Note: the PDK is modified. The flow below ran on IHP SG13G2 with a modified .lib file, in which the cells' delays, pin capacitances and power were randomly rescaled. The results are therefore not those of the original IHP SG13G2. The other PDK files (.lef, .gds, wire RC) are unchanged.

[src/rtl/div_unit.sv]
// div_unit: 32-bit iterative integer divider (DIV, DIVU, REM, REMU).
//
// A restoring radix-2 divider produces one quotient bit per cycle over
// 32 cycles. Signed operations divide magnitudes, and the SIGN state
// fixes up the sign of the result. Division by zero and signed overflow
// skip the iteration and complete on the cycle after acceptance.
//
// Ports:
//   clk        rising-edge clock
//   rst_n      asynchronous active-low reset
//   Start      request pulse; operands and op are sampled on the accepting edge
//   Src1       dividend
//   Src2       divisor
//   Div_op     00 DIV, 01 DIVU, 10 REM, 11 REMU
//   Flush      synchronous abort of any in-flight operation
//   Busy       high while Start cannot be accepted (CALC, SIGN)
//   Done       one-cycle completion pulse
//   Div_Result quotient or remainder; holds until the next completion
module div_unit (
  input  logic        clk,
  input  logic        rst_n,
  input  logic        Start,
  input  logic [31:0] Src1,
  input  logic [31:0] Src2,
  input  logic [1:0]  Div_op,
  input  logic        Flush,
  output logic        Busy,
  output logic        Done,
  output logic [31:0] Div_Result
);

  typedef enum logic [1:0] {StIdle, StCalc, StSign, StDone} state_e;

  state_e      state_q, state_d;
  logic [4:0]  cnt_q, cnt_d;
  logic [31:0] rem_q, rem_d;       // partial remainder
  logic [31:0] quo_q, quo_d;       // dividend shifts out, quotient shifts in
  logic [31:0] dvs_q, dvs_d;       // divisor magnitude
  logic        rem_op_q, rem_op_d; // 1: return the remainder
  logic        neg_quo_q, neg_quo_d;
  logic        neg_rem_q, neg_rem_d;
  logic [31:0] result_q, result_d;

  logic        is_signed;
  logic [31:0] abs1, abs2;
  logic [32:0] shifted, diff;

  always_comb begin
    is_signed = ~Div_op[0];
    abs1      = (is_signed && Src1[31]) ? -Src1 : Src1;
    abs2      = (is_signed && Src2[31]) ? -Src2 : Src2;
    shifted   = {rem_q, quo_q[31]};
    diff      = shifted - {1'b0, dvs_q};
  end

  always_comb begin
    state_d   = state_q;
    cnt_d     = cnt_q;
    rem_d     = rem_q;
    quo_d     = quo_q;
    dvs_d     = dvs_q;
    rem_op_d  = rem_op_q;
    neg_quo_d = neg_quo_q;
    neg_rem_d = neg_rem_q;
    result_d  = result_q;

    if (Flush) begin
      // Abort wins over everything, including a same-cycle Start.
      state_d = StIdle;
    end else begin
      unique case (state_q)
        StIdle, StDone: begin
          state_d = StIdle;
          if (Start) begin
            rem_op_d  = Div_op[1];
            neg_quo_d = is_signed & (Src1[31] ^ Src2[31]);
            neg_rem_d = is_signed & Src1[31];
            quo_d     = abs1;
            dvs_d     = abs2;
            rem_d     = '0;
            cnt_d     = '0;
            if (Src2 == 32'd0) begin
              result_d = Div_op[1] ? Src1 : 32'hFFFF_FFFF;
              state_d  = StDone;
            end else if (is_signed && Src1 == 32'h8000_0000 && Src2 == 32'hFFFF_FFFF) begin
              result_d = Div_op[1] ? 32'd0 : 32'h8000_0000;
              state_d  = StDone;
            end else begin
              state_d = StCalc;
            end
          end
        end
        StCalc: begin
          // Restore (keep shifted value) when the trial subtract borrows.
          rem_d = diff[32] ? shifted[31:0] : diff[31:0];
          quo_d = {quo_q[30:0], ~diff[32]};
          cnt_d = cnt_q + 5'd1;
          if (cnt_q == 5'd31) state_d = StSign;
        end
        StSign: begin
          if (rem_op_q) result_d = neg_rem_q ? -rem_q : rem_q;
          else          result_d = neg_quo_q ? -quo_q : quo_q;
          state_d = StDone;
        end
        default: state_d = StIdle;
      endcase
    end
  end

  always_ff @(posedge clk or negedge rst_n) begin
    if (!rst_n) begin
      state_q   <= StIdle;
      cnt_q     <= '0;
      rem_q     <= '0;
      quo_q     <= '0;
      dvs_q     <= '0;
      rem_op_q  <= 1'b0;
      neg_quo_q <= 1'b0;
      neg_rem_q <= 1'b0;
      result_q  <= '0;
    end else begin
      state_q   <= state_d;
      cnt_q     <= cnt_d;
      rem_q     <= rem_d;
      quo_q     <= quo_d;
      dvs_q     <= dvs_d;
      rem_op_q  <= rem_op_d;
      neg_quo_q <= neg_quo_d;
      neg_rem_q <= neg_rem_d;
      result_q  <= result_d;
    end
  end

  assign Busy       = (state_q == StCalc) || (state_q == StSign);
  assign Done       = (state_q == StDone);
  assign Div_Result = result_q;

endmodule
[config.mk]
export PLATFORM = ihp-sg13g2
export DESIGN_NAME = div_unit
export DESIGN_NICKNAME = d
export VERILOG_FILES = /design/src/rtl/div_unit.sv
export SDC_FILE = /design/constraint.sdc
export NUM_CORES = 1
export LEC_CHECK = 0
export ABC_CLOCK_PERIOD_IN_PS = 2700
export BUFFER_PORTS_ARGS = -buffer_cell sg13g2_buf_1
export CAP_MARGIN = 20
export CORE_MARGIN = 24
export CORE_UTILIZATION = 35
export CTS_CLUSTER_DIAMETER = 60
export DETAILED_ROUTE_END_ITERATION = 6
export GPL_TIMING_DRIVEN = 0
export LIB_FILES = /design/modified/sg13g2_stdcell_typ_1p20V_25C.lib
export MAX_ROUTING_LAYER = Metal4
export PLACE_DENSITY = 0.49
export SETUP_SLACK_MARGIN = 0.3
export SLEW_MARGIN = 20
export SYNTH_ARGS = -nofsm -noshare
export SYNTH_HDL_FRONTEND = slang
export SYNTH_SLANG_ARGS = --single-unit
[constraint.sdc]
create_clock -name clk -period 2.7 [get_ports clk]
set_input_delay 0.135 -clock clk [delete_from_list [all_inputs] [get_ports clk]]
set_output_delay 0.135 -clock clk [all_outputs]
set_load 0.01 [all_outputs]
[ihp-sg13g2_excerpts/config.mk]
# Excerpt of ihp-sg13g2/config.mk
# A value set with ?= is a default, which the design's own settings replace.
export DONT_USE_CELLS += \
sg13g2_lgcp_1 \
sg13g2_sighold \
sg13g2_slgcp_1 \
sg13g2_dfrbp_2
export IO_PLACER_V ?= Metal2
export IO_PLACER_H ?= Metal3
export CORE_MARGIN ?= 17.5
export PLACE_DENSITY ?= 0.65
export MIN_ROUTING_LAYER    ?= Metal2
export MAX_ROUTING_LAYER    ?= Metal5
[ihp-sg13g2_excerpts/tech.lef]
# Excerpt of ihp-sg13g2/lef/sg13g2_tech.lef
LAYER Metal2
  TYPE ROUTING ;
  DIRECTION VERTICAL ;
  PITCH 0.48 ;
  WIDTH 0.20 ;
END Metal2
LAYER Metal3
  TYPE ROUTING ;
  DIRECTION HORIZONTAL ;
  PITCH 0.42 ;
  WIDTH 0.20 ;
END Metal3
LAYER Metal4
  TYPE ROUTING ;
  DIRECTION VERTICAL ;
  PITCH 0.48 ;
  WIDTH 0.20 ;
END Metal4
LAYER Metal5
  TYPE ROUTING ;
  DIRECTION HORIZONTAL ;
  PITCH 0.42 ;
  WIDTH 0.20 ;
END Metal5
# Excerpt of ihp-sg13g2/lef/sg13g2_stdcell.lef
SITE CoreSite
  CLASS CORE ;
  SIZE 0.48 BY 3.78 ;
END CoreSite
[ihp-sg13g2_excerpts/setRC.tcl]
# Excerpt of ihp-sg13g2/setRC.tcl
# kohm/um and pF/um, for estimates until the routed wires are extracted.
set_layer_rc -layer Metal2 -resistance 2.53519E-03 -capacitance 1.69121E-04
set_layer_rc -layer Metal3 -resistance 1.54329E-03 -capacitance 1.82832E-04
set_layer_rc -layer Metal4 -resistance 6.31424E-04 -capacitance 1.66454E-04
set_layer_rc -layer Metal5 -resistance 6.84051E-04 -capacitance 8.57431E-05
set_wire_rc -signal -resistance 2.07259E-03 -capacitance 1.73072E-04
set_wire_rc -clock -resistance 2.48603E-03 -capacitance 1.44812E-04
[ihp-sg13g2_excerpts/modified/cells.lib]
/* Modified .lib (not the original IHP SG13G2 values) */
/* Excerpt of the modified library that the flow read. Cells: for some kinds of gate, the type with
   the most total area after synthesis of the first run. It also covers part of the worst setup path
   after layout of the first run. Delay tables are given for some arcs of that path, cut to the rows
   and columns near its slews and loads. Where several tables fit an arc's edges, the slowest sets
   its delay; tables that set no delay on this path are left out. Further tables are examples, with
   their first few index points only. Other cells, attributes and tables are omitted. */
/* /design/modified/sg13g2_stdcell_typ_1p20V_25C.lib (modified) */
library (sg13g2_stdcell_typ_1p20V_25C) {
  delay_model : table_lookup;
  capacitive_load_unit (1,pf);
  leakage_power_unit : "1pW";
  time_unit : "1ns";
  voltage_unit : "1V";
  input_threshold_pct_fall : 50;
  input_threshold_pct_rise : 50;
  nom_voltage : 1.2;
  output_threshold_pct_fall : 50;
  output_threshold_pct_rise : 50;
  slew_lower_threshold_pct_fall : 20;
  slew_lower_threshold_pct_rise : 20;
  slew_upper_threshold_pct_fall : 80;
  slew_upper_threshold_pct_rise : 80;
  power_lut_template (POWER_7x7ds1) {
    variable_1 : input_transition_time;
    variable_2 : total_output_net_capacitance;
  }
  lu_table_template (TIMING_DELAY_7x7ds1) {
    variable_1 : input_net_transition;
    variable_2 : total_output_net_capacitance;
  }
  power_lut_template (passive_POWER_7x1ds1) {
    variable_1 : input_transition_time;
  }
  cell (sg13g2_a21oi_1) {
    area : 9.072;
    cell_leakage_power : 160.268;
    pin (Y) {
      direction : "output";
      function : "!((A1*A2)+B1)";
      max_capacitance : 0.3;
    }
    pin (A1) {
      direction : "input";
      capacitance : 0.00301392;
    }
    pin (A2) {
      direction : "input";
      capacitance : 0.00304949;
    }
    pin (B1) {
      direction : "input";
      capacitance : 0.00287829;
    }
  }
  cell (sg13g2_a22oi_1) {
    area : 10.8486;
    pin (Y) {
      direction : "output";
      function : "!((A1*A2)+(B1*B2))";
      max_capacitance : 0.3;
      timing () {
        related_pin : "A1";
        timing_sense : negative_unate;
        timing_type : combinational;
        when : "(A2 * B1)";
        cell_fall (TIMING_DELAY_7x7ds1) {
          index_1 ("0.0966, 0.174, 0.3294, 0.6408");
          index_2 ("0.001, 0.0234");
          values ( \
            "0.0418474, 0.09994", \
            "0.0530567, 0.120515", \
            "0.0688402, 0.153349", \
            "0.0908913, 0.202601" \
          );
        }
      }
    }
    pin (A1) {
      direction : "input";
      capacitance : 0.00310361;
    }
    pin (A2) {
      direction : "input";
      capacitance : 0.00309569;
    }
    pin (B1) {
      direction : "input";
      capacitance : 0.00303787;
    }
    pin (B2) {
      direction : "input";
      capacitance : 0.00301539;
    }
  }
  cell (sg13g2_and2_1) {
    area : 9.072;
    cell_leakage_power : 240.818;
    pin (X) {
      direction : "output";
      function : "(A*B)";
      max_capacitance : 0.3;
    }
    pin (A) {
      direction : "input";
      capacitance : 0.00355958;
    }
    pin (B) {
      direction : "input";
      capacitance : 0.00355057;
    }
  }
  cell (sg13g2_and4_1) {
    area : 14.5152;
    pin (X) {
      direction : "output";
      function : "(A*B*C*D)";
      max_capacitance : 0.3;
      timing () {
        related_pin : "D";
        timing_sense : positive_unate;
        timing_type : combinational;
        cell_rise (TIMING_DELAY_7x7ds1) {
          index_1 ("0.0966, 0.174");
          index_2 ("0.001, 0.0234, 0.039");
          values ( \
            "0.120686, 0.180611, 0.213299", \
            "0.135466, 0.196144, 0.228824" \
          );
        }
      }
    }
    pin (A) {
      direction : "input";
      capacitance : 0.00331768;
    }
    pin (B) {
      direction : "input";
      capacitance : 0.00349411;
    }
    pin (C) {
      direction : "input";
      capacitance : 0.00348767;
    }
    pin (D) {
      direction : "input";
      capacitance : 0.00349881;
    }
  }
  cell (sg13g2_buf_1) {
    area : 7.2576;
    cell_leakage_power : 178.714;
    pin (X) {
      direction : "output";
      function : "A";
      max_capacitance : 0.3;
    }
    pin (A) {
      direction : "input";
      capacitance : 0.00282924;
    }
  }
  cell (sg13g2_buf_4) {
    area : 14.5152;
    pin (X) {
      direction : "output";
      function : "A";
      max_capacitance : 1.2;
      timing () {
        related_pin : "A";
        timing_sense : positive_unate;
        timing_type : combinational;
        cell_rise (TIMING_DELAY_7x7ds1) {
          index_1 ("0.0966, 0.174");
          index_2 ("0.001, 0.0936");
          values ( \
            "0.0934265, 0.157164", \
            "0.117917, 0.183707" \
          );
        }
      }
    }
    pin (A) {
      direction : "input";
      capacitance : 0.00462769;
    }
  }
  cell (sg13g2_dfrbpq_1) {
    area : 48.9888;
    cell_leakage_power : 684.091;
    pin (Q) {
      direction : "output";
      function : "IQ";
      max_capacitance : 0.3;
      timing () {
        related_pin : "CLK";
        timing_sense : non_unate;
        timing_type : rising_edge;
        cell_rise (TIMING_DELAY_7x7ds1) {
          index_1 ("0.0186, 0.0966, 0.174");
          index_2 ("0.001, 0.0234");
          values ( \
            "0.0844085, 0.11964", \
            "0.104697, 0.140239", \
            "0.118558, 0.154035" \
          );
        }
      }
    }
    pin (CLK) {
      direction : "input";
      capacitance : 0.00398834;
      internal_power () {
        rise_power (passive_POWER_7x1ds1) {
          index_1 ("0.0186, 0.0966");
          values ( \
            "0.00839557, 0.00810198" \
          );
        }
      }
    }
    pin (D) {
      direction : "input";
      capacitance : 0.00204425;
    }
    pin (RESET_B) {
      direction : "input";
      capacitance : 0.00732479;
    }
    ff (IQ,IQN) {
      clear : "RESET_B'";
      clocked_on : "CLK";
      next_state : "D";
    }
  }
  cell (sg13g2_inv_1) {
    area : 5.4432;
    cell_leakage_power : 120.966;
    pin (Y) {
      direction : "output";
      function : "!(A)";
      max_capacitance : 0.3;
      timing () {
        related_pin : "A";
        timing_sense : negative_unate;
        timing_type : combinational;
        cell_fall (TIMING_DELAY_7x7ds1) {
          index_1 ("0.0186, 0.0966, 0.174");
          index_2 ("0.001, 0.0234, 0.039");
          values ( \
            "0.0172989, 0.0627689, 0.092749", \
            "0.0345253, 0.102529, 0.135269", \
            "0.0438539, 0.132149, 0.17067" \
          );
        }
      }
    }
    pin (A) {
      direction : "input";
      capacitance : 0.00341227;
    }
  }
  cell (sg13g2_mux2_1) {
    area : 18.144;
    cell_leakage_power : 711.92;
    pin (X) {
      direction : "output";
      function : "(!S*A0)+(S*A1)";
      max_capacitance : 0.3;
      timing () {
        related_pin : "A0";
        timing_sense : positive_unate;
        timing_type : combinational;
        cell_rise (TIMING_DELAY_7x7ds1) {
          index_1 ("0.0186, 0.0966");
          index_2 ("0.001, 0.0234");
          values ( \
            "0.0660981, 0.125182", \
            "0.0958103, 0.155173" \
          );
        }
      }
    }
    pin (A0) {
      direction : "input";
      capacitance : 0.00361472;
    }
    pin (A1) {
      direction : "input";
      capacitance : 0.00374999;
    }
    pin (S) {
      direction : "input";
      capacitance : 0.0065654;
    }
  }
  cell (sg13g2_nand2_1) {
    area : 7.2576;
    cell_leakage_power : 176.303;
    pin (Y) {
      direction : "output";
      function : "!(A*B)";
      max_capacitance : 0.3;
    }
    pin (A) {
      direction : "input";
      capacitance : 0.00380943;
    }
    pin (B) {
      direction : "input";
      capacitance : 0.00393112;
    }
  }
  cell (sg13g2_nand4_1) {
    area : 10.8864;
    pin (Y) {
      direction : "output";
      function : "!(A*B*C*D)";
      max_capacitance : 0.3;
      timing () {
        related_pin : "A";
        timing_sense : negative_unate;
        timing_type : combinational;
        cell_fall (TIMING_DELAY_7x7ds1) {
          index_1 ("0.0186, 0.0966, 0.174");
          index_2 ("0.001, 0.0234");
          values ( \
            "0.0417138, 0.172433", \
            "0.0607972, 0.196736", \
            "0.0742432, 0.221004" \
          );
        }
      }
    }
    pin (A) {
      direction : "input";
      capacitance : 0.00378976;
    }
    pin (B) {
      direction : "input";
      capacitance : 0.00397365;
    }
    pin (C) {
      direction : "input";
      capacitance : 0.00399837;
    }
    pin (D) {
      direction : "input";
      capacitance : 0.00395913;
    }
  }
  cell (sg13g2_nor2_1) {
    area : 7.2576;
    cell_leakage_power : 169.164;
    pin (Y) {
      direction : "output";
      function : "!(A+B)";
      max_capacitance : 0.3;
      timing () {
        related_pin : "B";
        timing_sense : negative_unate;
        timing_type : combinational;
        cell_rise (TIMING_DELAY_7x7ds1) {
          index_1 ("0.0186, 0.0966, 0.174, 0.3294");
          index_2 ("0.0234, 0.039, 0.0648");
          values ( \
            "0.109125, 0.167685, 0.264019", \
            "0.132072, 0.190698, 0.287403", \
            "0.153692, 0.213154, 0.309813", \
            "0.191663, 0.257273, 0.357006" \
          );
        }
      }
    }
    pin (A) {
      direction : "input";
      capacitance : 0.00380085;
    }
    pin (B) {
      direction : "input";
      capacitance : 0.00364882;
    }
  }
  cell (sg13g2_o21ai_1) {
    area : 9.072;
    cell_leakage_power : 183.628;
    pin (Y) {
      direction : "output";
      function : "!((A1+A2)*B1)";
      max_capacitance : 0.3;
      timing () {
        related_pin : "A2";
        timing_sense : negative_unate;
        timing_type : combinational;
        cell_rise (TIMING_DELAY_7x7ds1) {
          index_1 ("0.0186, 0.0966");
          index_2 ("0.001, 0.0234");
          values ( \
            "0.0315813, 0.116837", \
            "0.0474646, 0.136076" \
          );
        }
      }
      internal_power () {
        related_pin : "B1";
        rise_power (POWER_7x7ds1) {
          index_1 ("0.0186, 0.0966");
          index_2 ("0.001, 0.0234");
          values ( \
            "0.00157079, 0.00204713", \
            "0.00142854, 0.00182821" \
          );
        }
      }
    }
    pin (A1) {
      direction : "input";
      capacitance : 0.00428187;
    }
    pin (A2) {
      direction : "input";
      capacitance : 0.00424256;
    }
    pin (B1) {
      direction : "input";
      capacitance : 0.00407623;
    }
  }
  cell (sg13g2_or2_1) {
    area : 9.072;
    cell_leakage_power : 260.812;
    pin (X) {
      direction : "output";
      function : "(A+B)";
      max_capacitance : 0.3;
      timing () {
        related_pin : "B";
        timing_sense : positive_unate;
        timing_type : combinational;
        cell_fall (TIMING_DELAY_7x7ds1) {
          index_1 ("0.0186, 0.0966");
          index_2 ("0.001, 0.0234");
          values ( \
            "0.0516098, 0.090477", \
            "0.0707862, 0.110173" \
          );
        }
      }
    }
    pin (A) {
      direction : "input";
      capacitance : 0.00249344;
    }
    pin (B) {
      direction : "input";
      capacitance : 0.00232009;
    }
  }
  cell (sg13g2_xnor2_1) {
    area : 14.5152;
    cell_leakage_power : 284.36;
    pin (Y) {
      direction : "output";
      function : "!(A^B)";
      max_capacitance : 0.3;
      timing () {
        related_pin : "A";
        timing_sense : non_unate;
        timing_type : combinational;
        cell_rise (TIMING_DELAY_7x7ds1) {
          index_1 ("0.0186, 0.0966, 0.174");
          index_2 ("0.001, 0.0234");
          values ( \
            "0.0456927, 0.156589", \
            "0.0688278, 0.18361", \
            "0.0831996, 0.206948" \
          );
        }
      }
      internal_power () {
        related_pin : "B";
        rise_power (POWER_7x7ds1) {
          index_1 ("0.0186, 0.0966");
          index_2 ("0.001, 0.0234");
          values ( \
            "0.00620463, 0.00617885", \
            "0.00594163, 0.00606459" \
          );
        }
      }
    }
    pin (A) {
      direction : "input";
      capacitance : 0.00652128;
    }
    pin (B) {
      direction : "input";
      capacitance : 0.00590244;
    }
  }
}
The following results are with the modified .lib, not the original.
# ---- Yosys cells after proc, flatten, opt, wreduce, memory -nomap -nowiden
# Index checks and enable logic that the tools add are counted.
dict set report classes {
  add_sub_neg 6
  mul 0
  div 0
  order_cmp 0
  n_eq_ne 9
  n_shift 0
  mux 24
  bitwise_logic 6
  reduce_logical 13
}
# cell n
set op_table {}
lappend op_table {{32-bit two-way mux} 13}
lappend op_table {{32-bit one-hot mux with 2 select lines} 3}
lappend op_table {{32-bit negator} 4}
lappend op_table {{32-bit == test, second input constant} 2}
lappend op_table {{33-bit by 32-bit subtractor with 33-bit output} 1}
lappend op_table {{32-bit zero test} 1}
lappend op_table {{2-bit two-way mux} 5}
lappend op_table {{5-bit one-hot mux with 2 select lines} 1}
lappend op_table {{3-bit inequality test, second input constant} 2}
lappend op_table {{2-bit one-hot mux with 3 select lines} 1}
lappend op_table {{3-bit AND reduction} 2}
lappend op_table {{5-bit by 1-bit adder with 5-bit output, second input constant} 1}
lappend op_table {{5-bit == test, second input constant} 1}
lappend op_table {{5-bit two-way mux} 1}
lappend op_table {{2-bit == test, second input constant} 2}
lappend op_table {{1-bit logical AND} 4}
lappend op_table {{4-bit AND reduction} 1}
lappend op_table {{2-bit nonzero test} 2}
lappend op_table {{1-bit NOT} 3}
lappend op_table {{1-bit bitwise AND} 2}
lappend op_table {{2-bit by 1-bit == test with 1-bit output, second input constant} 1}
lappend op_table {{2-bit zero test} 1}
lappend op_table {{2-bit inequality test, second input constant} 1}
lappend op_table {{2-bit OR reduction} 1}
lappend op_table {{other kinds (2)} 2}
dict set report totals {
  reg_bits 138
  latch_bits 0
  mem_bits_rw 0
  mem_bits_ro 0
  input_bits 70
  out_inout_bits 34
  elab_cells 67
  n_memories 0
}

# ---- Logic depth before layout (Yosys ltp)
# Gate-level depths: netlist of the first run.
dict set report depth {
  depth_word 8
  mapped_depth 18
  depth_no_buf 13
}

# ---- Worst setup path after synthesis of the first run
# OpenSTA, ideal clock, no wires.
dict set report synth_path {
  path_type {reg2reg}
  startpoint {reg rem_q[1]}
  endpoint {reg result_q[31] (netlist: Div_Result[31])}
  setup_time_ps 65
  t_arrival_ps 1569
  slack_ps 1065
  stages_incl_launch_ff 16
  synth_period_minus_slack_ps 1635
  path_cell_list {dfrbpq_1 -> buf_2 -> nor4_1 -> and4_1 -> nand4_1 -> or4_1 -> buf_1 -> or4_1 -> or3_1 -> nor3_1 -> and2_1 -> a21o_1 -> xor2_1 -> mux2_1 -> a21oi_1 -> mux2_1}
}
dict set report synth_between {
  elab_chain_cells 4
}
# element line
set synth_lines {}
lappend synth_lines {{from (decl)} 36} ;# logic [31:0] rem_q, rem_d;
lappend synth_lines {{from (signal assigned)} 124} ;# rem_q <= rem_d;
lappend synth_lines {{32-bit negator} 101} ;# if (rem_op_q) result_d = neg_rem_q ? -rem_q : rem_q;
lappend synth_lines {{32-bit two-way mux (2 in series)} 101}
lappend synth_lines {{32-bit one-hot mux with 2 select lines} 71} ;# unique case (state_q)
lappend synth_lines {{to (signal assigned)} 130} ;# result_q <= result_d;
lappend synth_lines {{to (decl)} 42} ;# logic [31:0] result_q, result_d;
# No other way between the ends.
# A chain may end at the register's enable or synchronous reset.

# ---- Worst setup path in the final report of the first run
dict set report layout_path {
  startpoint {in Src2[3]}
  endpoint {reg result_q[11] (netlist: Div_Result[11])}
}
dict set report layout_between {
  elab_chain_cells 4
}
# element line
set layout_lines {}
lappend layout_lines {{from (decl)} 24} ;# input logic [31:0] Src2,
lappend layout_lines {{32-bit == test / 32-bit zero test (equally long branches)} {85, 82}}
lappend layout_lines {{1-bit logical AND / 32-bit two-way mux (equally long branches)} {85, 82}}
lappend layout_lines {{3-bit inequality test (no line) / 32-bit two-way mux (equally long branches)} --}
lappend layout_lines {{4-bit AND reduction (no line) / 32-bit one-hot mux with 2 select lines (equally long branches)} --}
# Parallel ways exist; a longest one is shown, timed or not. The select of a mux whose other input is x is not followed.

# ---- Cells and area after synthesis of the first run, for the excerpt's cell types
# cell_type n total_area_um2
set synth_cell_usage {}
lappend synth_cell_usage {dfrbpq_1 138 6760.5}
lappend synth_cell_usage {o21ai_1 228 2068.4}
lappend synth_cell_usage {xnor2_1 117 1698.3}
lappend synth_cell_usage {nand2_1 212 1538.6}
lappend synth_cell_usage {nor2_1 129 936.2}
lappend synth_cell_usage {a21oi_1 96 870.9}
lappend synth_cell_usage {buf_1 100 725.8}
lappend synth_cell_usage {inv_1 54 293.9}
lappend synth_cell_usage {nand4_1 21 228.6}
lappend synth_cell_usage {mux2_1 11 199.6}
lappend synth_cell_usage {a22oi_1 16 173.6}
lappend synth_cell_usage {or2_1 16 145.2}
lappend synth_cell_usage {and2_1 15 136.1}
lappend synth_cell_usage {buf_4 5 72.6}
lappend synth_cell_usage {and4_1 4 58.1}
lappend synth_cell_usage {{types not in the excerpt (20)} 296 3456.4}
lappend synth_cell_usage {{all cells} 1458 19362.7}

# ---- Worst setup path after layout of the first run, arc by arc
# Extracted parasitics: loads include the wires, and delays are computed at the effective capacitance, not at the whole load.
dict set report layout_path_start {
  path_type {in2reg}
  port_arrival_ns 0.1350
}
# cell_type arc edges input_wire_delay_ns input_slew_ns output_load_pF cell_delay_ns out_arrival_ns
set layout_arcs {}
lappend layout_arcs {dlygate4sd3_1 A->X fall->fall 0.0000 0.0001 0.0034 0.2965 0.4315}
lappend layout_arcs {buf_1 A->X fall->fall 0.0000 0.0317 0.0234 0.0942 0.5257}
lappend layout_arcs {nor4_2 D->Y fall->rise 0.0002 0.0653 0.0131 0.0976 0.6234}
lappend layout_arcs {nand4_1 D->Y rise->fall 0.0001 0.1090 0.0123 0.1487 0.7721}
lappend layout_arcs {nor4_2 D->Y fall->rise 0.0002 0.1214 0.0142 0.1126 0.8849}
lappend layout_arcs {and4_1 D->X rise->rise 0.0001 0.1174 0.0260 0.1899 1.0749}
lappend layout_arcs {nand4_1 A->Y rise->fall 0.0005 0.0886 0.0099 0.1127 1.1880}
lappend layout_arcs {nand2b_1 A_N->Y fall->fall 0.0001 0.1059 0.0089 0.0960 1.2841}
lappend layout_arcs {or2_1 B->X fall->fall 0.0001 0.0514 0.0039 0.0648 1.3489}
lappend layout_arcs {buf_2 A->X fall->fall 0.0000 0.0183 0.0220 0.0738 1.4227}
lappend layout_arcs {nor4_2 D->Y fall->rise 0.0002 0.0376 0.0270 0.1464 1.5693}
lappend layout_arcs {buf_2 A->X rise->rise 0.0011 0.1835 0.0668 0.1817 1.7520}
lappend layout_arcs {inv_1 A->Y rise->fall 0.0008 0.1184 0.0315 0.1285 1.8813}
lappend layout_arcs {nor2_1 B->Y fall->rise 0.0007 0.1005 0.0240 0.1352 2.0173}
lappend layout_arcs {buf_4 A->X rise->rise 0.0005 0.1386 0.0233 0.1222 2.1400}
lappend layout_arcs {buf_1 A->X rise->rise 0.0002 0.0363 0.0565 0.1780 2.3182}
lappend layout_arcs {a22oi_1 A1->Y rise->fall 0.0009 0.1944 0.0092 0.0804 2.3995}
lappend layout_arcs {o21ai_1 A2->Y fall->rise 0.0001 0.0573 0.0028 0.0462 2.4458}
dict set report layout_path_end {
  t_arrival_ns 2.4458
  required_time_ns 2.9631
  slack_ns 0.5173
}

The following results are with the modified .lib, not the original.
==> impl_metrics.json, run 1 <==
{
  "grt_max_degree": 17,
  "dpl.hpwl_mm": 41.72,
  "fin_cells": 1734,
  "vias": 10832,
  "p_leak_uw": 3.382,
  "clkTransAtPathRegs_ns": 0.03,
  "antenna_found_initial": 0,
  "p_comb_share_pct": 20.8,
  "hp-start": "Src1[18]",
  "clk_latency_ns": 0.33,
  "rows": 61,
  "grt_usage_pct": 11.51,
  "yosysMostFrequentCell": "o21ai_1",
  "slew_violations": 0,
  "diodes": 0,
  "ys_seq_area_share_pct": 34.91,
  "maxSlewHeadroom_pct": 86.28,
  "finalPower_uw": 6803,
  "whs_path_depth": 3,
  "crit_fanout": 8,
  "p_clk_share_pct": 40.0,
  "drive_gt1_share_pct": 5.017,
  "start_util_pct": 35.70,
  "ant_nets": 0,
  "reg2reg_depth": 20,
  "cts_buffer_depth": 3,
  "dp.cells": 1651,
  "io_buffer_count": 101,
  "place_ws_ns": 0.2643,
  "period_share_pct": 80.84,
  "grt_pass1_wl_mm": 77.26,
  "synthesis.area_um2": 19360,
  "powerDensity_nw_per_um2": 298.6,
  "cts_root_buf": "buf_8",
  "peakVddDrop_uv": 17510,
  "final_hold_viol_count": 0,
  "internal_power_uw": 4657,
  "seq_power_share_pct": 39.1,
  "synth_top_area_share_pct": 34.91,
  "drv_fanout": 1,
  "reg2reg_to": "rem_q[2]",
  "fin_crit_ns": 2.183,
  "taps": 0,
  "min_to": "Div_Result[18]",
  "synth_warnings": 1,
  "avgSynthCellArea_um2": 13.28,
  "cp.required_ns": 2.96,
  "firstDrtPassIters": 5,
  "rsz0062_at_grt": "false",
  "cap_violations": 0,
  "drc": 0,
  "switching_share_pct": 31.49,
  "yosys_register_bits": 138,
  "setup_violations": 0,
  "critPathKind": "in2reg",
  "r2r_start": "rem_q[9]",
  "synthToLayoutAreaGrowth_pct": 17.65,
  "violations": "max-fanout violations",
  "die_y_um": 283.2,
  "ys.flop_type": "dfrbpq_1",
  "cp-end-kind": "flip-flop",
  "nets": 1796,
  "synth_commonest_cells": "o21ai_1, nand2_1, dfrbpq_1, nor2_1, xnor2_1",
  "status": "complete, but fails checks",
  "htree_levels": 5,
  "min_path_type": "in2reg",
  "yosysTopAreaCell": "dfrbpq_1",
  "clock-sinks": 138,
  "avgRoutedWirePerCell_um": 29.53,
  "setup_tns_ns": 0,
  "routed_via_density": 6.247,
  "p_sw_uw": 2142,
  "die_w_um": 283.2,
  "startpoint_type": "input port",
  "syn_nets": 1528,
  "drt-initial-drc-count": 481,
  "grt_pass1_vias": 11093,
  "rrSetupSlack_ns": 0.68,
  "numCtsBuffers": 49,
  "cts_tree": "done",
  "tightest_slew_ns": 0.3440,
  "grt_overflow": 0,
  "worst_slack_ns": 0.5173,
  "place_congestion": 0.6723,
  "core_area_um2": 54230,
  "skew_ns": 0.009085,
  "synthCells": 1458,
  "synth_cell_types": 35,
  "wl_mm": 51.20,
  "synth_area_leaders": "dfrbpq_1, o21ai_1, xnor2_1",
  "whs_ns": 0.02693,
  "worst-endpoint-arrival_ns": 2.45,
  "die_area_um2": 80210,
  "max_clock_freq_ghz": 0.4581,
  "io_pins": 104
}
worst max-delay path by stage:
stage	cells after the start	slack [ns]	to	startpoint
after floorplan	15	1.07	Div_Result[31]	rem_q[1]
after global placement	1	-1.18	dvs_q[3]	rst_n
after detailed placement	17	0.26	Div_Result[7]	Src2[0]
after CTS	18	0.38	Div_Result[26]	Src2[3]
after global routing	18	0.37	Div_Result[26]	Src2[3]
final	18	0.52	Div_Result[11]	Src2[3]
registers in the layout, indices dropped and copies added, names as in the netlist:
| name | flops |
|---|---|
| cnt_q | 5 |
| rem_op_q | 1 |
| rem_q | 32 |
| state_q | 2 |
| neg_rem_q | 1 |
| neg_quo_q | 1 |
| dvs_q | 32 |
| Div_Result | 32 |
| quo_q | 32 |
power by group through the flow:
stage               Sequential (uW)  Clock, uW  Combinational (uW)
global route                   2700       2860                1580
CTS                            2660       2740                1420
detailed placement             2680          0                1390
floorplan                      2630          0                 911
finish                         2660       2720                1420
global placement               2700          0                1320
metal layers:
layer   GRT usage, %  part of all wire, %  routed length [um]
Metal2         19.33                   49               25280
Metal4        0.1594                  3.0                1561
Metal5             -                    0                   0
Metal3         14.31                   48               24370
stage by stage:
stage                     cell area [um2]  utilization (%)
final                               22780            42.01
after global placement              20100            37.06
after CTS                           22760            41.96
after floorplan                     19360                -
after global routing                22780            42.01
after detailed placement            20760            38.29
cell usage in the layout, fill, tap and decap left out, drive strengths merged, types with 15 or more instances in the layout:
master and instances:
nand2 213, o21ai 228, or2 16, inv 54
dfrbpq 138, nor2 130, xor2 63, nand2b 51
a21oi 98, dlygate4sd3 21, nand3 30, nor3 32
and2 15, a22oi 16, buf 369, xnor2 117
nor4 19, nand4 21, nor2b 31
layout make-up:
type | count | area (um2)
Timing Repair Buffer | 217 | 1769
Clock buffer | 59 | 1649
Fill cell | 3435 | 31450
Inverter | 54 | 293.9
Buffer | 114 | 930.8
Multi-Input combinational cell | 1152 | 11380
Sequential cell | 138 | 6760
cell families (layout without fill, tap and decap cells):
| logic type | Yosys count | count (layout) | synth area share, % |
|---|---|---|---|
| simple gates | 594 | 594 | 26.25 |
| compound gates | 367 | 367 | 17.99 |
| flops | 138 | 138 | 34.91 |
| mux | 11 | 11 | 1.031 |
| xor+xnor | 180 | 180 | 13.49 |
| buf+inv | 168 | 444 | 6.325 |
critical path: stages:
cell and delay, ns:
dlygate4sd3_1 0.30, buf_1 0.09, nor4_2 0.10, nand4_1 0.15
nor4_2 0.11, and4_1 0.19, nand4_1 0.11, nand2b_1 0.10
or2_1 0.06, buf_2 0.07, nor4_2 0.15, buf_2 0.18
inv_1 0.13, nor2_1 0.14, buf_4 0.12, buf_1 0.18
a22oi_1 0.08, o21ai_1 0.05
timing repair:
item	4_1_cts	5_1_grt
resized for setup	0	1
setup endpoints to repair	0	13
hold buffers	21	0
setup buffers	0	3
hold endpoints to repair	21	0
(Power assumes the default switching activity.)
==> inputs of run 2 (changes only) <==
--- a/config.mk
+++ b/config.mk
@@ -5,7 +5,7 @@
 export SDC_FILE = /design/constraint.sdc
 export NUM_CORES = 1
 export LEC_CHECK = 0
-export ABC_CLOCK_PERIOD_IN_PS = 2700
+export ABC_CLOCK_PERIOD_IN_PS = 1980
 export BUFFER_PORTS_ARGS = -buffer_cell sg13g2_buf_1
 export CAP_MARGIN = 20
 export CORE_MARGIN = 24
@@ -15,7 +15,7 @@
 export GPL_TIMING_DRIVEN = 0
 export LIB_FILES = /design/modified/sg13g2_stdcell_typ_1p20V_25C.lib
 export MAX_ROUTING_LAYER = Metal4
-export PLACE_DENSITY = 0.49
+export PLACE_DENSITY = 0.51
 export SETUP_SLACK_MARGIN = 0.3
 export SLEW_MARGIN = 20
 export SYNTH_ARGS = -nofsm -noshare
==> constraint.sdc (replaced) <==
create_clock -name clk -period 1.98 [get_ports clk]
set_input_delay 0.099 -clock clk [delete_from_list [all_inputs] [get_ports clk]]
set_output_delay 0.099 -clock clk [all_outputs]
set_load 0.01 [all_outputs]
The following results are with the modified .lib, not the original.
==> run 2 against run 1 <==
Compared with the run above: the flow still finishes with violations (max-fanout violations); cell count up 9.2%; clock power is 37% higher; first-iteration DRC count up 22%; power increased by 40%; sequential power increased by 36%; critical path type is now reg2reg.
==> impl_metrics.json, run 2 (same netlist as run 1, synthesis figures left out) <==
{
  "rsz0062_at_grt": "true",
  "layout_common_cells": "buf_1, o21ai_1, nand2_1, dfrbpq_1, xnor2_1",
  "clock-sinks": 138,
  "worst_slack_ns": 0.2577,
  "drt-initial-drc-count": 587,
  "min_path_type": "in2reg",
  "p_comb_share_pct": 22.8,
  "powerDensity_nw_per_um2": 380.6,
  "slew_violations": 0,
  "drv_fanout": 1,
  "grt_overflow": 0,
  "die_area_um2": 80210,
  "ant_nets": 0,
  "htree_levels": 5,
  "wl_mm": 53.97,
  "avgRoutedWirePerCell_um": 28.51,
  "drive_gt1_share_pct": 9.667,
  "fin_crit_ns": 1.722,
  "place_congestion": 0.6631,
  "internal_power_uw": 6500,
  "dp.cells": 1651,
  "status": "complete, but fails checks",
  "synthToLayoutAreaGrowth_pct": 29.25,
  "grt_pass1_wl_mm": 78.99,
  "startpoint_type": "flip-flop",
  "critPathMaxStageDelay_ns": 0.10,
  "grt_pass1_vias": 11276,
  "clkTransAtPathRegs_ns": 0.03,
  "fin_cells": 1893,
  "cts_tree": "done",
  "cp_num_buf_inv": 21,
  "critPathKind": "reg2reg",
  "cp_slowest_cell": "dfrbpq_2",
  "p_sw_uw": 3022,
  "cts_root_buf": "buf_8",
  "peakVddDrop_uv": 7238,
  "rows": 61,
  "violations": "max-fanout violations",
  "io_buffer_count": 101,
  "routed_via_density": 6.084,
  "p_clk_share_pct": 39.0,
  "crit_fanout": 8,
  "core_area_um2": 54230,
  "dpl.hpwl_mm": 41.26,
  "p_leak_uw": 3.226,
  "die_w_um": 283.2,
  "setup_violations": 0,
  "nets": 1955,
  "cp.required_ns": 2.24,
  "die_y_um": 283.2,
  "period_share_pct": 86.99,
  "place_ws_ns": -0.4250,
  "seq_power_share_pct": 38.2,
  "finish.utilization_pct": 46.15,
  "cap_violations": 0,
  "max_clock_freq_ghz": 0.5806,
  "postLayoutCellArea_um2": 25030,
  "maxSlewHeadroom_pct": 86.10,
  "worst-endpoint-arrival_ns": 1.98,
  "grt_usage_pct": 11.71,
  "final_common_cell": "buf_1",
  "clk_latency_ns": 0.33,
  "cpMostUsedCell": "buf_1",
  "diodes": 0,
  "cp-end-kind": "flip-flop",
  "taps": 0,
  "drc": 0,
  "firstDrtPassIters": 5,
  "antenna_found_initial": 0,
  "tightest_slew_ns": 0.3485,
  "vias": 11517,
  "io_pins": 104,
  "numCtsBuffers": 49,
  "critical_path.top_delay_family": "buffers and inverters",
  "post_dp_cell_area_um2": 20760,
  "switching_share_pct": 31.73,
  "grt_max_degree": 17,
  "start_util_pct": 35.70,
  "cts_buffer_depth": 3,
  "skew_ns": 0.01088,
  "final_hold_viol_count": 0,
  "n_fill_cell": 3322
}
## run 2: tightest hold or removal path: stages
cell,delay [ns]
buf_1,0.15
o21ai_1,0.05
o21ai_1,0.03
## run 2: layout make-up
| type | count | area (um2) | share of cell area, % |
|---|---|---|---|
| Clock buffer | 59 | 1649 | 6.590 |
| Buffer | 114 | 1098 | 4.386 |
| Multi-Input combinational cell | 1152 | 11560 | 46.17 |
| Timing Repair Buffer | 376 | 3660 | 14.62 |
| Inverter | 54 | 297.6 | 1.189 |
| Sequential cell | 138 | 6768 | 27.04 |
## run 2: routing by layer
layer   vias up  GRT usage [%]  routed length, um
Metal2     5330          19.83              26590
Metal1     5886              -                  -
Metal4        0        0.05313               2358
Metal3      301          14.51              25020
Metal5        -              -                  0
## run 2: timing repair
action | 4_1_cts | 5_1_grt
endpoints found under the hold margin | 65 | 0
setup endpoints to repair | 63 | 84
pin swaps | 20 | 71
setup buffers | 38 | 88
hold buffers | 57 | 0
resized for setup | 47 | 88
## run 2: power by group through the flow
stage                     registers, uW  clock network (uW)  logic, uW
after floorplan                    3590                   0       1240
after global placement             3680                   0       1790
after detailed placement           3650                   0       1900
after CTS                          3630                3740       2030
after global routing               3680                3890       2410
final                              3630                3720       2170
## run 2: path summary, 6_finish.rpt
kind                           startpoint              to  slack [ns]  cells after the start
min reg2reg                Div_Result[19]  Div_Result[19]        0.16                      2
min in group asynchronous           rst_n        dvs_q[8]        0.22                      3
max                             rem_q[11]       rem_q[13]        0.26                     27
max reg2reg                     rem_q[11]       rem_q[13]        0.26                     27
min                              Src2[31]       dvs_q[31]        0.02                      3
max in group asynchronous           rst_n        quo_q[6]        1.10                      5
## run 2: per-stage QoR
stage               hold WS, ns  setup TNS (ns)  total power, uW
global route           0.007248               0             9985
floorplan                0.1293               0             4830
finish                  0.01890               0             9525
detailed placement       0.1546          -10.68             5547
CTS                    0.001081               0             9411
global placement         0.1528         -244.40             5468
==> inputs of run 3 (changes only) <==
--- a/config.mk
+++ b/config.mk
@@ -7,7 +7,8 @@
 export LEC_CHECK = 0
 export ABC_CLOCK_PERIOD_IN_PS = 1980
 export BUFFER_PORTS_ARGS = -buffer_cell sg13g2_buf_1
-export CAP_MARGIN = 20
+export CAP_MARGIN = 30
+export CORE_ASPECT_RATIO = 1.25
 export CORE_MARGIN = 24
 export CORE_UTILIZATION = 35
 export CTS_CLUSTER_DIAMETER = 60
The following results are with the modified .lib, not the original.
==> run 3 against run 2 <==
Compared with the run above: the flow still finishes with violations (max-fanout violations); cell count decreased by 2.6%; largest power group unchanged; sequential power hardly changed; clock power about the same; non-clock buffer count fell by 50; routed wire length decreased by 1.9%; global-route usage increased by 0.12 points; combinational power is 5% lower; final area decreased by 2.9%; via count down 2.6%; flip-flop and latch count did not move; die area rose by 0.18%; first-iteration DRC count is 3.1% lower.
==> impl_metrics.json, run 3 (same netlist as run 1, synthesis figures left out) <==
{
  "status": "complete, but fails checks",
  "violations": "max-fanout violations",
  "tightest_slew_ns": 0.3639,
  "synthToLayoutAreaGrowth_pct": 25.55,
  "numCtsBuffers": 49,
  "rsz0062_at_grt": "true",
  "drive_gt1_share_pct": 7.488,
  "seqCellArea_um2": 6762,
  "final_hold_viol_count": 0,
  "diodes": 0,
  "maxSlewHeadroom_pct": 85.49,
  "setup_violations": 0,
  "whs_path_depth": 3,
  "final_common_cell": "buf_1",
  "dpl.hpwl_mm": 41.43,
  "drc": 0,
  "finalPower_uw": 9447,
  "cts_tree": "done",
  "ant_nets": 0,
  "route.metal3.wl_mm": 23.12,
  "period_share_pct": 91.03,
  "drv_fanout": 1,
  "nets": 1905,
  "grt_overflow": 0,
  "crit_fanout": 5,
  "grt_pass1_wl_mm": 78.98,
  "die_y_um": 311.0,
  "cap_violations": 0,
  "seq_power_share_pct": 38.4,
  "die_area_um2": 80350,
  "fin_crit_ns": 1.802,
  "wl_metal4_mm": 2.573,
  "switching_share_pct": 31.68,
  "cp-end-kind": "flip-flop",
  "p_sw_uw": 2993,
  "multi_input_area_um2": 11450,
  "taps": 0,
  "internal_power_uw": 6450,
  "grt_pass1_vias": 11255,
  "cp_slowest_cell": "dfrbpq_2",
  "critPathKind": "reg2reg",
  "grt_usage_pct": 11.83,
  "vias": 11219,
  "cpMostUsedCell": "buf_1",
  "cp.required_ns": 2.25,
  "layout_common_cells": "buf_1, o21ai_1, nand2_1, dfrbpq_1, nor2_1",
  "min_path_type": "in2reg",
  "start_util_pct": 35.83,
  "slew_violations": 0,
  "io_buffer_count": 101,
  "io_pins": 104,
  "die_w_um": 258.4,
  "clkTransAtPathRegs_ns": 0.03,
  "firstDrtPassIters": 5,
  "grt_max_degree": 17,
  "wl_mm": 52.96,
  "startpoint_type": "flip-flop",
  "drt-initial-drc-count": 569,
  "reg2reg_depth": 28,
  "n_fill_cell": 3381,
  "p_clk_share_pct": 39.7,
  "worst-endpoint-arrival_ns": 2.07,
  "powerDensity_nw_per_um2": 388.6,
  "clk_latency_ns": 0.34,
  "max_clock_freq_ghz": 0.5548,
  "cts_root_buf": "buf_8",
  "core_area_um2": 54040,
  "skew_ns": 0.01136,
  "antenna_found_initial": 0,
  "cts_buffer_depth": 3,
  "htree_levels": 5,
  "avgRoutedWirePerCell_um": 28.73,
  "p_leak_uw": 3.243,
  "critPathMaxStageDelay_ns": 0.10,
  "metal2_length_mm": 27.26,
  "clock-sinks": 138,
  "rows": 68,
  "p_comb_share_pct": 21.9,
  "setup_tns_ns": 0,
  "peakVddDrop_uv": 16970,
  "place_congestion": 0.6008,
  "routed_via_density": 6.087
}
[run 3: worst paths after layout]
kind	start	to	slack [ns]
min in group asynchronous	rst_n	state_q[0]	0.27
max	rem_q[1]	Div_Result[5]	0.18
min reg2reg	Div_Result[1]	Div_Result[1]	0.16
max in group asynchronous	rst_n	dvs_q[12]	1.12
min	Src2[31]	dvs_q[31]	0.02
max reg2reg	rem_q[1]	Div_Result[5]	0.18
[run 3: power by group through the flow]
stage                     Sequential (uW)  Combinational [uW]  Clock, uW
after floorplan                      3590                1240          0
after global placement               3680                1790          0
after detailed placement             3650                1900          0
after CTS                            3630                2040       3770
after global routing                 3680                2310       3920
final                                3630                2070       3750
[run 3: routing by layer]
metal   up-vias  global-route usage [%]  share of wire [%]
Metal3      269                   13.43                 44
Metal2     5166                   21.18                 51
Metal4        0                  0.5086                4.9
Metal5        -                       -                  0
Metal1     5784                       -                  -
[run 3: worst max-delay path, delay by kind of cell (launching register included)]
family | cells | cell delay [ns]
AO/OA/AOI/OAI | 2 | 0.10
AND/OR/NAND/NOR | 4 | 0.29
flip-flops | 1 | 0.10
multiplexers | 1 | 0.10
buffers and inverters | 21 | 1.16
[run 3: metrics by stage]
step | setup slack (ns) | util, % | hold slack [ns] | area, um2 | std cells
floorplan | 0.3455 | - | 0.1293 | 19360 | 1458
global placement | -1.799 | 37.19 | 0.1525 | 20100 | 1559
detailed placement | -0.4235 | 38.42 | 0.1544 | 20760 | 1651
CTS | 0.3002 | 44.51 | 0.003296 | 24050 | 1818
global route | 0.06254 | 44.99 | 0.0008621 | 24310 | 1843
finish | 0.1776 | 44.99 | 0.01823 | 24310 | 1843
[run 3: area by class of cell]
| class | instances | area share, % |
|---|---|---|
| timing repair buffer | 326 | 12.76 |
| clock buffer | 59 | 6.784 |
| sequential | 138 | 27.82 |
| multi-input combinational | 1152 | 47.09 |
| inverter | 54 | 1.224 |
| buffer | 114 | 4.321 |
[run 3: timing repair]
item	4_1_cts	5_1_grt
endpoints found under the hold margin	72	0
setup buffers	46	25
hold buffers	62	0
pin swaps	25	14
gates resized for setup	55	18
endpoints found under the setup margin	63	83
